File: src/rtl/traffic_light_ctrl.sv
// Six-phase two-road traffic light controller with a per-phase cycle counter.
// Optional pedestrian green-shortening and walk lamp are enabled by defining PED_REQ_EN.
module traffic_light_ctrl #(
  parameter int unsigned GREEN_T   = 30,
  parameter int unsigned YELLOW_T  = 3,
  parameter int unsigned ALLRED_T  = 2,
  parameter int unsigned PED_MIN_T = 10
) (
  input  logic       clk,
  input  logic       reset,
  input  logic       hold,
  input  logic       ped_req,
  output logic [2:0] ns_light,
  output logic [2:0] ew_light,
  output logic [5:0] cnt,
  output logic       over_flag,
  output logic       ped_walk
);

  localparam logic [5:0] GreenLast  = 6'(GREEN_T - 1);
  localparam logic [5:0] YellowLast = 6'(YELLOW_T - 1);
  localparam logic [5:0] AllRedLast = 6'(ALLRED_T - 1);
  localparam logic [5:0] PedMinLast = 6'(PED_MIN_T - 1);

  localparam logic [2:0] LampRed    = 3'b100;
  localparam logic [2:0] LampYellow = 3'b010;
  localparam logic [2:0] LampGreen  = 3'b001;

  typedef enum logic [2:0] {
    StNsGreen,
    StNsYellow,
    StAllRed1,
    StEwGreen,
    StEwYellow,
    StAllRed2
  } state_e;

  state_e     r_state, w_state_next;
  logic [5:0] r_cnt, w_cnt_next;
  logic [5:0] w_last;
  logic       w_is_green;
  logic       w_short;
  logic       w_advance;

  always_comb begin
    w_last     = GreenLast;
    w_is_green = 1'b0;
    case (r_state)
      StNsGreen, StEwGreen: begin
        w_last     = GreenLast;
        w_is_green = 1'b1;
      end
      StNsYellow, StEwYellow: w_last = YellowLast;
      StAllRed1, StAllRed2:   w_last = AllRedLast;
      default:                w_last = GreenLast;
    endcase
  end

  assign over_flag = (r_cnt == w_last) || w_short;
  assign w_advance = over_flag && !hold;
  assign cnt       = r_cnt;

  always_comb begin
    w_state_next = r_state;
    if (w_advance) begin
      case (r_state)
        StNsGreen:  w_state_next = StNsYellow;
        StNsYellow: w_state_next = StAllRed1;
        StAllRed1:  w_state_next = StEwGreen;
        StEwGreen:  w_state_next = StEwYellow;
        StEwYellow: w_state_next = StAllRed2;
        StAllRed2:  w_state_next = StNsGreen;
        default:    w_state_next = StNsGreen;
      endcase
    end
  end

  always_comb begin
    w_cnt_next = r_cnt;
    if (w_advance) begin
      w_cnt_next = 6'd0;
    end else if (!hold) begin
      w_cnt_next = r_cnt + 6'd1;
    end
  end

  always_ff @(posedge clk) begin
    if (reset) begin
      r_state <= StNsGreen;
      r_cnt   <= 6'd0;
    end else begin
      r_state <= w_state_next;
      r_cnt   <= w_cnt_next;
    end
  end

  always_comb begin
    ns_light = LampRed;
    ew_light = LampRed;
    case (r_state)
      StNsGreen:  ns_light = LampGreen;
      StNsYellow: ns_light = LampYellow;
      StEwGreen:  ew_light = LampGreen;
      StEwYellow: ew_light = LampYellow;
      default: begin
        ns_light = LampRed;
        ew_light = LampRed;
      end
    endcase
  end

`ifdef PED_REQ_EN
  logic r_ped_pend;
  logic r_walk;
  logic w_enter_allred;
  logic w_leave_allred;

  assign w_short = w_is_green && r_ped_pend && (r_cnt >= PedMinLast);
  assign w_enter_allred = w_advance &&
                          ((w_state_next == StAllRed1) || (w_state_next == StAllRed2));
  assign w_leave_allred = w_advance && ((r_state == StAllRed1) || (r_state == StAllRed2));

  // A request arriving on the clearing edge re-arms the pending flag.
  always_ff @(posedge clk) begin
    if (reset) begin
      r_ped_pend <= 1'b0;
      r_walk     <= 1'b0;
    end else begin
      r_ped_pend <= ped_req | (r_ped_pend & ~w_enter_allred);
      if (w_enter_allred) begin
        r_walk <= r_ped_pend;
      end else if (w_leave_allred) begin
        r_walk <= 1'b0;
      end
    end
  end

  assign ped_walk = r_walk;
`else
  logic w_unused_ped;
  logic w_unused_green;

  assign w_unused_ped   = ped_req;
  assign w_unused_green = w_is_green;
  assign w_short        = 1'b0;
  assign ped_walk       = 1'b0;
`endif

endmodule

File: config.mk
export PLATFORM = asap7
export DESIGN_NAME = traffic_light_ctrl
export DESIGN_NICKNAME = d
export VERILOG_FILES = /design/src/rtl/traffic_light_ctrl.sv
export SDC_FILE = /design/constraint.sdc
export NUM_CORES = 1
export LEC_CHECK = 0
export ABC_AREA = 1
export BUFFER_PORTS_ARGS = -buffer_cell BUFx2_ASAP7_75t_R
export CAP_MARGIN = 10
export CORE_UTILIZATION = 56
export CORNER = TC
export DETAILED_ROUTE_END_ITERATION = 16
export PLACE_DENSITY = 0.83
export SETUP_SLACK_MARGIN = 15.0
export SYNTH_ARGS = -nofsm -noshare
export SYNTH_HDL_FRONTEND = slang
export SYNTH_SLANG_ARGS = --single-unit
File: constraint.sdc
# times in ps, capacitances in fF
create_clock -name clk -period 337 [get_ports clk]
set_clock_uncertainty 5 [all_clocks]
set_input_delay 0 -clock clk [delete_from_list [all_inputs] [get_ports clk]]
set_output_delay 0 -clock clk [all_outputs]
set_load 2 [all_outputs]
After elaboration in Yosys (flattened, before gate mapping)
Index checks and enable logic that the tools add are counted.
{"block": "totals", "ff_bits": 9, "input_bits": 4, "out_inout_bits": 14, "elab_cells": 19}
{"block": "classes", "add_sub_neg": 1, "n_eq_ne": 6, "mux": 4, "reduce_logical": 6}
{"op": "case mux 3 bit (5 select lines)", "count": 1}
{"op": "case mux 3 bit (2 select lines)", "count": 2}
{"op": "case mux 5 bit (2 select lines)", "count": 1}
{"op": "adder 6 x 1 -> 6 bit, second input constant", "count": 1}
{"op": "== test 3 x 2 -> 1 bit, second input constant", "count": 2}
{"op": "== test 3 bit, second input constant", "count": 2}
{"op": "== test 6 bit", "count": 1}
{"op": "OR reduction 2 bit", "count": 3}
{"op": "== test 3 x 1 -> 1 bit, second input constant", "count": 1}
{"op": "zero test 3 bit", "count": 1}
{"op": "logical AND 1 bit", "count": 1}
{"op": "zero test 1 bit", "count": 1}

Logic depth before layout (Yosys ltp)
Gate-level depths: netlist of run 1.
{"block": "logic_depth", "ltp_word": 6, "depth_mapped": 9, "depth_no_buf": 8}

Worst setup path before layout of run 1
OpenSTA, ideal clock, no wires.
{"block": "synth_path", "kind": "register to register", "start": "register r_cnt[0], in the netlist cnt[0]", "end": "register r_cnt[0], in the netlist cnt[0]", "setup_time_ps": 20.9, "t_arrival_ps": 217.4, "slack_ps": 93.7, "path_stages_with_launch": 9, "path_buffers": 0, "period_less_slack_ps": 243.3, "cell_sequence": "DFFHQNx1 INVx1 NAND2x1 OAI21x1 NAND2x1 NOR2x2 NAND3x2 NAND2x2 NOR2x1"}
{"block": "synth_via", "elab_chain_len": 3, "elab_cells_between_ends": 4}
{"item": "start: declaration", "line": "39", "rtl": "logic [5:0] r_cnt, w_cnt_next;"}
{"item": "start signal: assignment", "line": "93", "rtl": "r_cnt <= w_cnt_next;"}
{"item": "parallel branches: the longest is 3 deep, another holds adder 6 x 1 -> 6 bit"}
Parallel ways; which one is timed is not known.
A chain may end at the register's enable or synchronous reset.

Worst setup path in the final report of run 1
{"block": "layout_path", "start": "register r_state[2]", "end": "register r_cnt[1], in the netlist cnt[1]"}
{"block": "layout_via", "elab_chain_len": 6, "elab_cells_between_ends": 10}
{"item": "start: declaration", "line": "38", "rtl": "state_e r_state, w_state_next;"}
{"item": "start signal: assignment", "line": "89", "rtl": "r_state <= StNsGreen;"}
{"item": "start signal: assignment", "line": "92", "rtl": "r_state <= w_state_next;"}
{"item": "== test 3 x 2 -> 1 bit, or another cell as far along", "line": "48", "rtl": "case (r_state)"}
{"item": "OR reduction 2 bit", "line": "48"}
{"item": "case mux 5 bit (2 select lines) (*)", "line": "48"}
{"item": "== test 6 bit (*)", "line": "59", "rtl": "assign over_flag = (r_cnt == w_last) || w_short;"}
{"item": "logical AND 1 bit (*)", "line": "60", "rtl": "assign w_advance = over_flag && !hold;"}
{"item": "OR reduction 2 bit (no line) (*)"}
Every way passes the cells marked *; elsewhere a longest branch is shown, timed or not.

==> run_results.csv, run 1 <==
group,metric,value,unit
final_layout,nFillCells,97,
synth,synth_area_per_cell,0.1179,sq um
global_route,gr-total-overflow,0,
clock_tree,clock-root-buffer,"BUFx2",
die,num_io_pins,18,
clock_tree,clkTransAtPathRegs,19,ps
power,switching_share,26.78,%
worst_setup_path,end_kind,"register",
worst_setup_path,critPathLaunchType,"register",
worst_setup_path,crit_top_cell,"NOR2x1",
clock_tree,clock_latency,39,ps
drt,routed_wirelength,141,um
sta,drv_slew,0,
power,seqPwrFrac,50.7,%
drt,viasPerCell,5.056,
global_route,grt_pass1_vias,646,
status,outcome,"complete, no violations",
synth,synth_seq_cells,9,
synth,ys_seq_area_share,28.17,%
die,start_util,60.86,%
worst_setup_path,worstPathCellList,"INVx2 -> NAND2x1 -> OAI21x1 -> NOR2x1 -> NOR2x2 -> NAND3x2 -> NAND2x2 -> NOR2x1",
power,p_clk_share,34.6,%
final_layout,final_cell_mix,"BUFx2, NOR2x1, DFFHQNx1, INVx1, NAND2x1",
final_layout,areaGrowthSynthToFinish,20.34,%
placed_design,dpl.hpwl,115.4,um
worst_setup_path,critPathSlowestCell,"DFFHQNx1",
clock_tree,numCtsBuffers,3,
power,powerDensity,5988,mW/mm^2
sta,rsz0062_at_grt,"no",
sta,fin_ws,65.37,ps
global_route,gr-usage-all-layers,5.773,%
power,power_frac_comb,14.7,%
clock_tree,cts.sinks,9,
worst_setup_path,critical_path_arrival,294,ps
sta,timing.final.crit_share,80.60,%
die,row_count,14,
die,die_y,6.078,um
die,die_w,6.078,um
clock_tree,cts_tree,"built",
die,die_area,36.94,sq um
sta,slew_headroom,76.31,%
synth,synth_area,9.317,sq um
final_layout,seq_area,2.624,sq um
final_layout,fin_nets,101,
global_route,grt_pass1_wl,260,um
clock_tree,cts_resized,0,
synth,ys_warn_count,1,
sta,final_hold_viol_count,0,
worst_setup_path,crit_required,359,ps
sta,fin_crit,271.6,ps
synth,synth.net_count,83,
placed_design,pre_cts_ws,61.21,ps
drt,first_pass_iters,2,
clock_tree,clockBufferDepth,2,
final_layout,final_common_cell,"BUFx2",
placed_design,gp_congestion,0.4938,
sta,fin_setup_tns,0,ps
power,power,67.14,uW
power,internal-power,49.15,uW
worst_setup_path,cp_slowest_stage_delay,81,ps
sta,finalSetupViolCount,0,
final_layout,multi_input_comb_area,5.613,sq um
drt,wire_per_inst,1.137,um
clock_tree,cts_max_level,1,
run,cap_violations,0,
worst_hold_path,hp-class,"input port to register",
worst_setup_path,worstSetupPathType,"register to register",
placed_design,io_buffers,15,
final_layout,drive_above_1_share,39.58,%
worst_setup_path,path_max_fanout,7,
drt,ant_nets,0,
power,ir_drop,1.514,mV
die,coreArea,15.31,sq um
sta,tightest_slew,75.82,ps
final_layout,n_antenna_cell,0,
power,p_switching,17.98,uW
sta,max_freq,3681,MHz
power,p_leak,10.81,nW
synth,yosys.cell_types.count,21,
drt,drc,0,
drt,vias,627,
drt,dr.first_iter.drc_count,9,
synth,synthCells,79,
clock_tree,postCtsSetupRepairBufs,0,
global_route,grt_max_degree,9,
==> synthesized netlist by cell type <==
cell | n | area [sq um]
DFFHQNx1 | 9 | 2.624
INVx2 | 4 | 0.2333
NOR2x1 | 18 | 1.575
XNOR2x2 | 1 | 0.1604
XOR2x2 | 4 | 0.6415
BUFx6f | 1 | 0.1458
NOR2x2 | 1 | 0.1458
OR3x1 | 1 | 0.08748
AOI22x1 | 1 | 0.1458
NAND2x2 | 1 | 0.1458
TIELOx1 | 1 | 0.04374
AND3x1 | 3 | 0.2624
AOI21x1 | 2 | 0.2333
BUFx4f | 2 | 0.2333
AO21x1 | 2 | 0.1750
NAND2x1 | 7 | 0.6124
OAI21x1 | 6 | 0.6998
NAND3x2 | 1 | 0.2916
INVx1 | 8 | 0.3499
AND2x2 | 5 | 0.4374
BUFx2 | 1 | 0.07290
==> critical path: cells and delay by family, from the launching register on <==
kind | cells | cell delay (ps)
and+or+nand+nor | 6 | 129
DFF | 1 | 81
AOI/OAI and AO/OA | 1 | 23
buffers and inverters | 1 | 19
==> metal layers <==
layer / track usage, % / vias up / wire [um]
M1: - / 268 / -
M2: 11.08 / 317 / 52
M3: 10.88 / 31 / 66
M4: 3.070 / 11 / 13
M5: 3.519 / 0 / 9
M6: 0 / 0 / 0
M7: 0 / - / 0
==> cells by family (layout without fill, tap and decap cells) <==
kind of cell	Yosys count	after routing	share of synthesized area [%]
AO/OA/AOI/OAI	11	11	13.46
XOR/XNOR	5	5	8.607
buffers and inverters	16	33	11.11
flip-flops	9	9	28.17
other	1	1	0.4695
AND/OR/NAND/NOR	37	37	38.18
==> cell type report <==
class                   count  area share [%]
tie cells                   1          0.3901
well taps                  28           7.282
clock buffers               4           2.601
multi-input cells          53           50.07
flip-flops and latches      9           23.41
inverters                  12           5.202
repair buffers             17           11.05
==> power groups by stage <==
stage | registers, mW | logic [mW] | clock network, mW
detailed placement | 0.0352 | 0.00944 | 0
CTS | 0.0340 | 0.00989 | 0.0235
floorplan | 0.0350 | 0.00778 | 0
global route | 0.0340 | 0.0104 | 0.0252
global placement | 0.0351 | 0.00930 | 0
finish | 0.0340 | 0.00986 | 0.0232
==> per-stage QoR <==
| stage | std cells | area [sq um] | util (%) | hold WS, ps |
|---|---|---|---|---|
| 2_1_floorplan | 79 | 9.317 | - | 14.00 |
| 3_3_place_gp | 118 | 10.77 | 70.38 | 34.23 |
| 3_5_place_dp | 118 | 10.77 | 70.38 | 35.31 |
| 4_1_cts | 124 | 11.21 | 73.24 | 6.016 |
| 5_1_grt | 124 | 11.21 | 73.24 | 6.011 |
| 6_report | 124 | 11.21 | 73.24 | 7.140 |
==> sequential cells by signal (all words and copies together) (netlist names) <==
signal	count
cnt	6
r_state	3
==> path summary, 6_finish.rpt <==
| path | slack (ps) | cells after the start | startpoint | to |
|---|---|---|---|---|
| worst max-delay path | 65 | 8 | r_state[2] | cnt[1] |
| worst min-delay path | 7 | 4 | hold | cnt[0] |
| worst max register to register | 65 | 8 | r_state[2] | cnt[1] |
| worst min register to register | 66 | 2 | cnt[4] | cnt[4] |
==> what timing repair did <==
action	CTS	global route
endpoints found under the hold margin	4	0
hold buffers	2	0
endpoints found under the setup margin	0	0
Note: power is estimated with default switching activity, not from simulation.
==> inputs of run 2 (changes only) <==
Settings changed: CORE_UTILIZATION 56 to 52, PLACE_DENSITY 0.83 to 0.78.
Clock period 337 ps to 280 ps, I/O delays scaled along.
==> run_results.csv, run 2 (synthesis results as in run 1) <==
group,metric,value,unit
status,outcome,"complete, no violations",
drt,routed_wirelength,145,um
global_route,gr-usage-all-layers,5.334,%
power,internal-power,59.53,uW
worst_setup_path,critPathSlowestCell,"DFFHQNx2",
clock_tree,numCtsBuffers,3,
sta,slew_headroom,81.82,%
sta,max_freq,3881,MHz
die,row_count,15,
drt,drc,0,
die,start_util,55.33,%
clock_tree,clockBufferDepth,2,
power,p_clk_share,34.6,%
final_layout,final_cell_mix,"BUFx2, NOR2x1, INVx1, NAND2x1, DFFHQNx1",
clock_tree,clock_latency,39,ps
worst_setup_path,crit_buf_inv,1,
sta,drv_slew,0,
sta,tightest_slew,58.17,ps
placed_design,gp_congestion,0.4920,
final_layout,n_antenna_cell,0,
worst_setup_path,critPathLaunchType,"register",
final_layout,final_common_cell,"BUFx2",
final_layout,areaGrowthSynthToFinish,27.69,%
power,switching_share,26.70,%
sta,final_hold_viol_count,0,
drt,first_pass_iters,2,
power,powerDensity,6828,mW/mm^2
die,num_io_pins,18,
die,die_y,6.232,um
global_route,gr-total-overflow,0,
power,power,81.24,uW
die,die_w,6.232,um
final_layout,fin_nets,107,
drt,ant_nets,0,
worst_setup_path,end_kind,"register",
sta,finalSetupViolCount,0,
sta,timing.final.crit_share,92.02,%
drt,dr.first_iter.drc_count,14,
clock_tree,clkTransAtPathRegs,18,ps
drt,vias,644,
power,seqPwrFrac,49.7,%
drt,wire_per_inst,1.098,um
power,p_switching,21.69,uW
final_layout,largest_register_ffs,6,
run,cap_violations,0,
global_route,grt_pass1_wl,243,um
worst_setup_path,r2r_start,"r_state[0]",
placed_design,dpl_cell_area,11.18,sq um
final_layout,stdcell_count,132,
die,die_area,38.84,sq um
power,p_leak,12.36,nW
final_layout,drive_above_1_share,45.10,%
worst_setup_path,critical_path_arrival,280,ps
final_layout,finish.instance_area,11.90,sq um
drt,viasPerCell,4.879,
sta,fin_crit,257.7,ps
clock_tree,clock-root-buffer,"BUFx2",
worst_setup_path,worstSetupPathType,"register to register",
worst_setup_path,crit_required,302,ps
worst_setup_path,cp_top_family,"simple AND/OR/NAND/NOR gates",
placed_design,io_buffers,15,
placed_design,dpl.hpwl,118.7,um
global_route,grt_max_degree,8,
worst_hold_path,hold_start,"reset",
worst_setup_path,path_max_fanout,7,
clock_tree,cts.sinks,9,
worst_setup_path,cp_slowest_stage_delay,77,ps
power,ir_drop,1.636,mV
sta,rsz0062_at_grt,"yes",
clock_tree,cts_tree,"built",
placed_design,dp.cells,124,
sta,fin_setup_tns,0,ps
worst_setup_path,crit_start,"r_state[0]",
die,coreArea,16.84,sq um
worst_hold_path,hp-class,"input port to register",
worst_setup_path,worstPathCellList,"BUFx3 -> AOI21x1 -> OAI21x1 -> NAND2x1 -> NOR2x2 -> NAND3x2 -> NAND2x2 -> NOR2x1",
power,power_frac_comb,15.7,%
clock_tree,cts_max_level,1,
global_route,grt_pass1_vias,656,
-- run 2: changes by cell type in the layout (fill, tap and decap cells not counted), sizes merged --
cell	change
BUF	+6
-- run 2: area by class of cell --
class                      instances  area (sq um)
inverter                          12        0.5832
tie                                1       0.04374
multi-input combinational         53         5.613
timing repair buffer              23         1.837
fill                             108         4.943
tap                               30        0.8748
clock buffer                       4        0.2916
sequential                         9         2.654
-- run 2: what timing repair did --
action | 4_1_cts | 5_1_grt
endpoints found under the setup margin | 1 | 7
hold endpoints to repair | 4 | 0
setup buffers | 0 | 2
pin swaps | 0 | 5
gates resized for setup | 1 | 3
hold buffers | 2 | 0
-- run 2: metrics by stage --
step	hold slack [ps]	util, %	setup WS [ps]
after floorplan	14.00	-	36.75
after global placement	34.58	66.41	19.94
after detailed placement	35.56	66.41	16.07
after CTS	5.811	69.09	17.34
after global routing	4.177	70.65	11.94
final	4.936	70.65	22.33
-- run 2: power by group through the flow --
stage	clock network [mW]	registers [mW]	logic (mW)
finish	0.0281	0.0404	0.0128
global route	0.0301	0.0404	0.0135
CTS	0.0285	0.0404	0.0130
detailed placement	0	0.0418	0.0125
global placement	0	0.0417	0.0124
floorplan	0	0.0421	0.00936
-- run 2: tightest hold or removal path, delay by kind of cell --
family                 cells  cell delay [ps]
buffers and inverters      3               45
AOI/OAI and AO/OA          1               11
and+or+nand+nor            1                9
-- run 2: final timing paths --
kind,endpoint,slack (ps),cells after the start
worst max-delay path,cnt[5],22,8
worst min-delay path,r_state[0],5,5
worst min register to register,cnt[4],65,2
worst max register to register,cnt[5],22,8
-- run 2: routing by layer --
layer / GRT usage (%) / vias up / wire length, um
M4: 3.476 / 12 / 14
M7: 0 / - / 0
M1: - / 281 / -
M6: 0 / 0 / 0
M2: 9.728 / 326 / 56
M3: 10.09 / 25 / 65
M5: 3.088 / 0 / 8
==> inputs of run 3 (changes only) <==
==> constraint.sdc (replaced) <==
# times in ps, capacitances in fF
create_clock -name clk -period 280 [get_ports clk]
set_clock_uncertainty 5 [all_clocks]
set_input_delay 42 -clock clk [delete_from_list [all_inputs] [get_ports clk]]
set_output_delay 42 -clock clk [all_outputs]
set_load 2 [all_outputs]
==> run_results.csv, run 3 (synthesis results as in run 1) <==
group,metric,value,unit
die,start_util,55.33,%
run,cap_violations,0,
die,num_io_pins,18,
final_layout,areaGrowthSynthToFinish,31.92,%
clock_tree,postCtsHoldBufs,0,
global_route,grt_max_degree,8,
clock_tree,cts_max_level,1,
worst_setup_path,critPathLaunchType,"register",
power,powerDensity,6552,mW/mm^2
die,row_count,15,
die,die_area,38.84,sq um
clock_tree,cts.sinks,9,
drt,dr.first_iter.drc_count,21,
clock_tree,clock_latency,39,ps
sta,slew_headroom,81.71,%
die,coreArea,16.84,sq um
placed_design,dpl.hpwl,121.3,um
worst_setup_path,worstSetupPathType,"register to output port",
worst_hold_path,hold_depth,4,
drt,vias,644,
sta,finalSetupViolCount,1,
clock_tree,clockBufferDepth,2,
sta,final_hold_viol_count,0,
clock_tree,numCtsBuffers,3,
worst_setup_path,path_max_fanout,7,
sta,fin_ws,-6.635,ps
placed_design,pre_cts_ws,13.35,ps
status,failed_checks,"negative setup slack",
final_layout,fin_nets,108,
clock_tree,clkTransAtPathRegs,19,ps
final_layout,final_common_cell,"NOR2x1",
global_route,gr-usage-all-layers,5.819,%
drt,routed_wirelength,149,um
die,die_y,6.232,um
placed_design,dpl_cell_area,11.27,sq um
placed_design,io_buffers,15,
drt,viasPerCell,4.842,
drt,ant_nets,0,
worst_hold_path,hp-class,"input port to register",
worst_setup_path,crit_required,233,ps
worst_setup_path,r2r_cells,8,
sta,tightest_slew,58.53,ps
sta,max_freq,3489,MHz
final_layout,drive_above_1_share,48.54,%
global_route,gr-total-overflow,0,
sta,drv_slew,0,
worst_setup_path,critical_path_arrival,240,ps
placed_design,gp_congestion,0.4913,
final_layout,n_antenna_cell,0,
global_route,grt_pass1_vias,656,
drt,first_pass_iters,4,
die,die_w,6.232,um
final_layout,fin_util,72.99,%
drt,wire_per_inst,1.120,um
power,p_leak,13.63,nW
clock_tree,cts_tree,"built",
final_layout,largest_register_ffs,6,
status,outcome,"finished with violations",
global_route,grt_pass1_wl,258,um
sta,fin_setup_tns,-6.635,ps
sta,fin_crit,286.6,ps
sta,timing.final.crit_share,102.4,%
clock_tree,clock-root-buffer,"BUFx2",
worst_setup_path,end_kind,"output port",
final_layout,final_cell_mix,"NOR2x1, BUFx2, BUFx3, INVx1, DFFHQNx1",
final_layout,finish.instance_area,12.29,sq um
drt,wl_m2,50,um
power,ir_drop,1.588,mV
drt,wl_m4,15,um
power,power,80.53,uW
drt,wl_m3,74,um
sta,rsz0062_at_grt,"yes",
drt,drc,0,
## run 3: worst max-delay path, stage by stage (launching register included)
cell      delay [ps]
DFFHQNx2          81
AND2x4            30
OAI21x1           17
NOR2x1            20
NOR2x2            13
AND2x2            21
BUFx3             18
## run 3: metal layers
layer | track usage, % | share of wire [%]
M5 | 4.276 | 6.0
M4 | 3.013 | 10
M6 | 0 | 0
M7 | 0 | 0
M3 | 11.15 | 50
M2 | 10.34 | 34
## run 3: repair_timing
action                                  CTS  global route
setup buffers                             3             1
resized for setup                         7             4
endpoints found under the setup margin    2            14
pin swaps                                 4             4
## run 3: layout make-up
cell class	instances	area [sq um]
Inverter	12	0.5978
Tie cell	1	0.04374
Multi-Input combinational cell	53	5.788
Sequential cell	9	2.654
Clock buffer	4	0.2916
Tap cell	30	0.8748
Fill cell	107	4.549
Timing Repair Buffer	24	2.041
## run 3: worst paths after layout
path                            startpoint    endpoint  slack [ps]
worst max-delay path            r_state[1]   over_flag          -7
worst min-delay path                 reset  r_state[1]          31
worst max register to register  r_state[1]      cnt[4]          19
worst min register to register      cnt[4]      cnt[4]          66
## run 3: through the flow
stage	instances	hold WS [ps]
2_1_floorplan	79	56.00
5_1_grt	133	30.90
4_1_cts	132	30.77
3_3_place_gp	125	64.01
6_report	133	30.82
3_5_place_dp	125	66.08
## run 3: power by group
part           leakage (nW)  internal (mW)  switching (mW)
Combinational          11.3        0.00532         0.00705
Sequential             2.09         0.0396        0.000822
Clock                 0.273         0.0144          0.0133
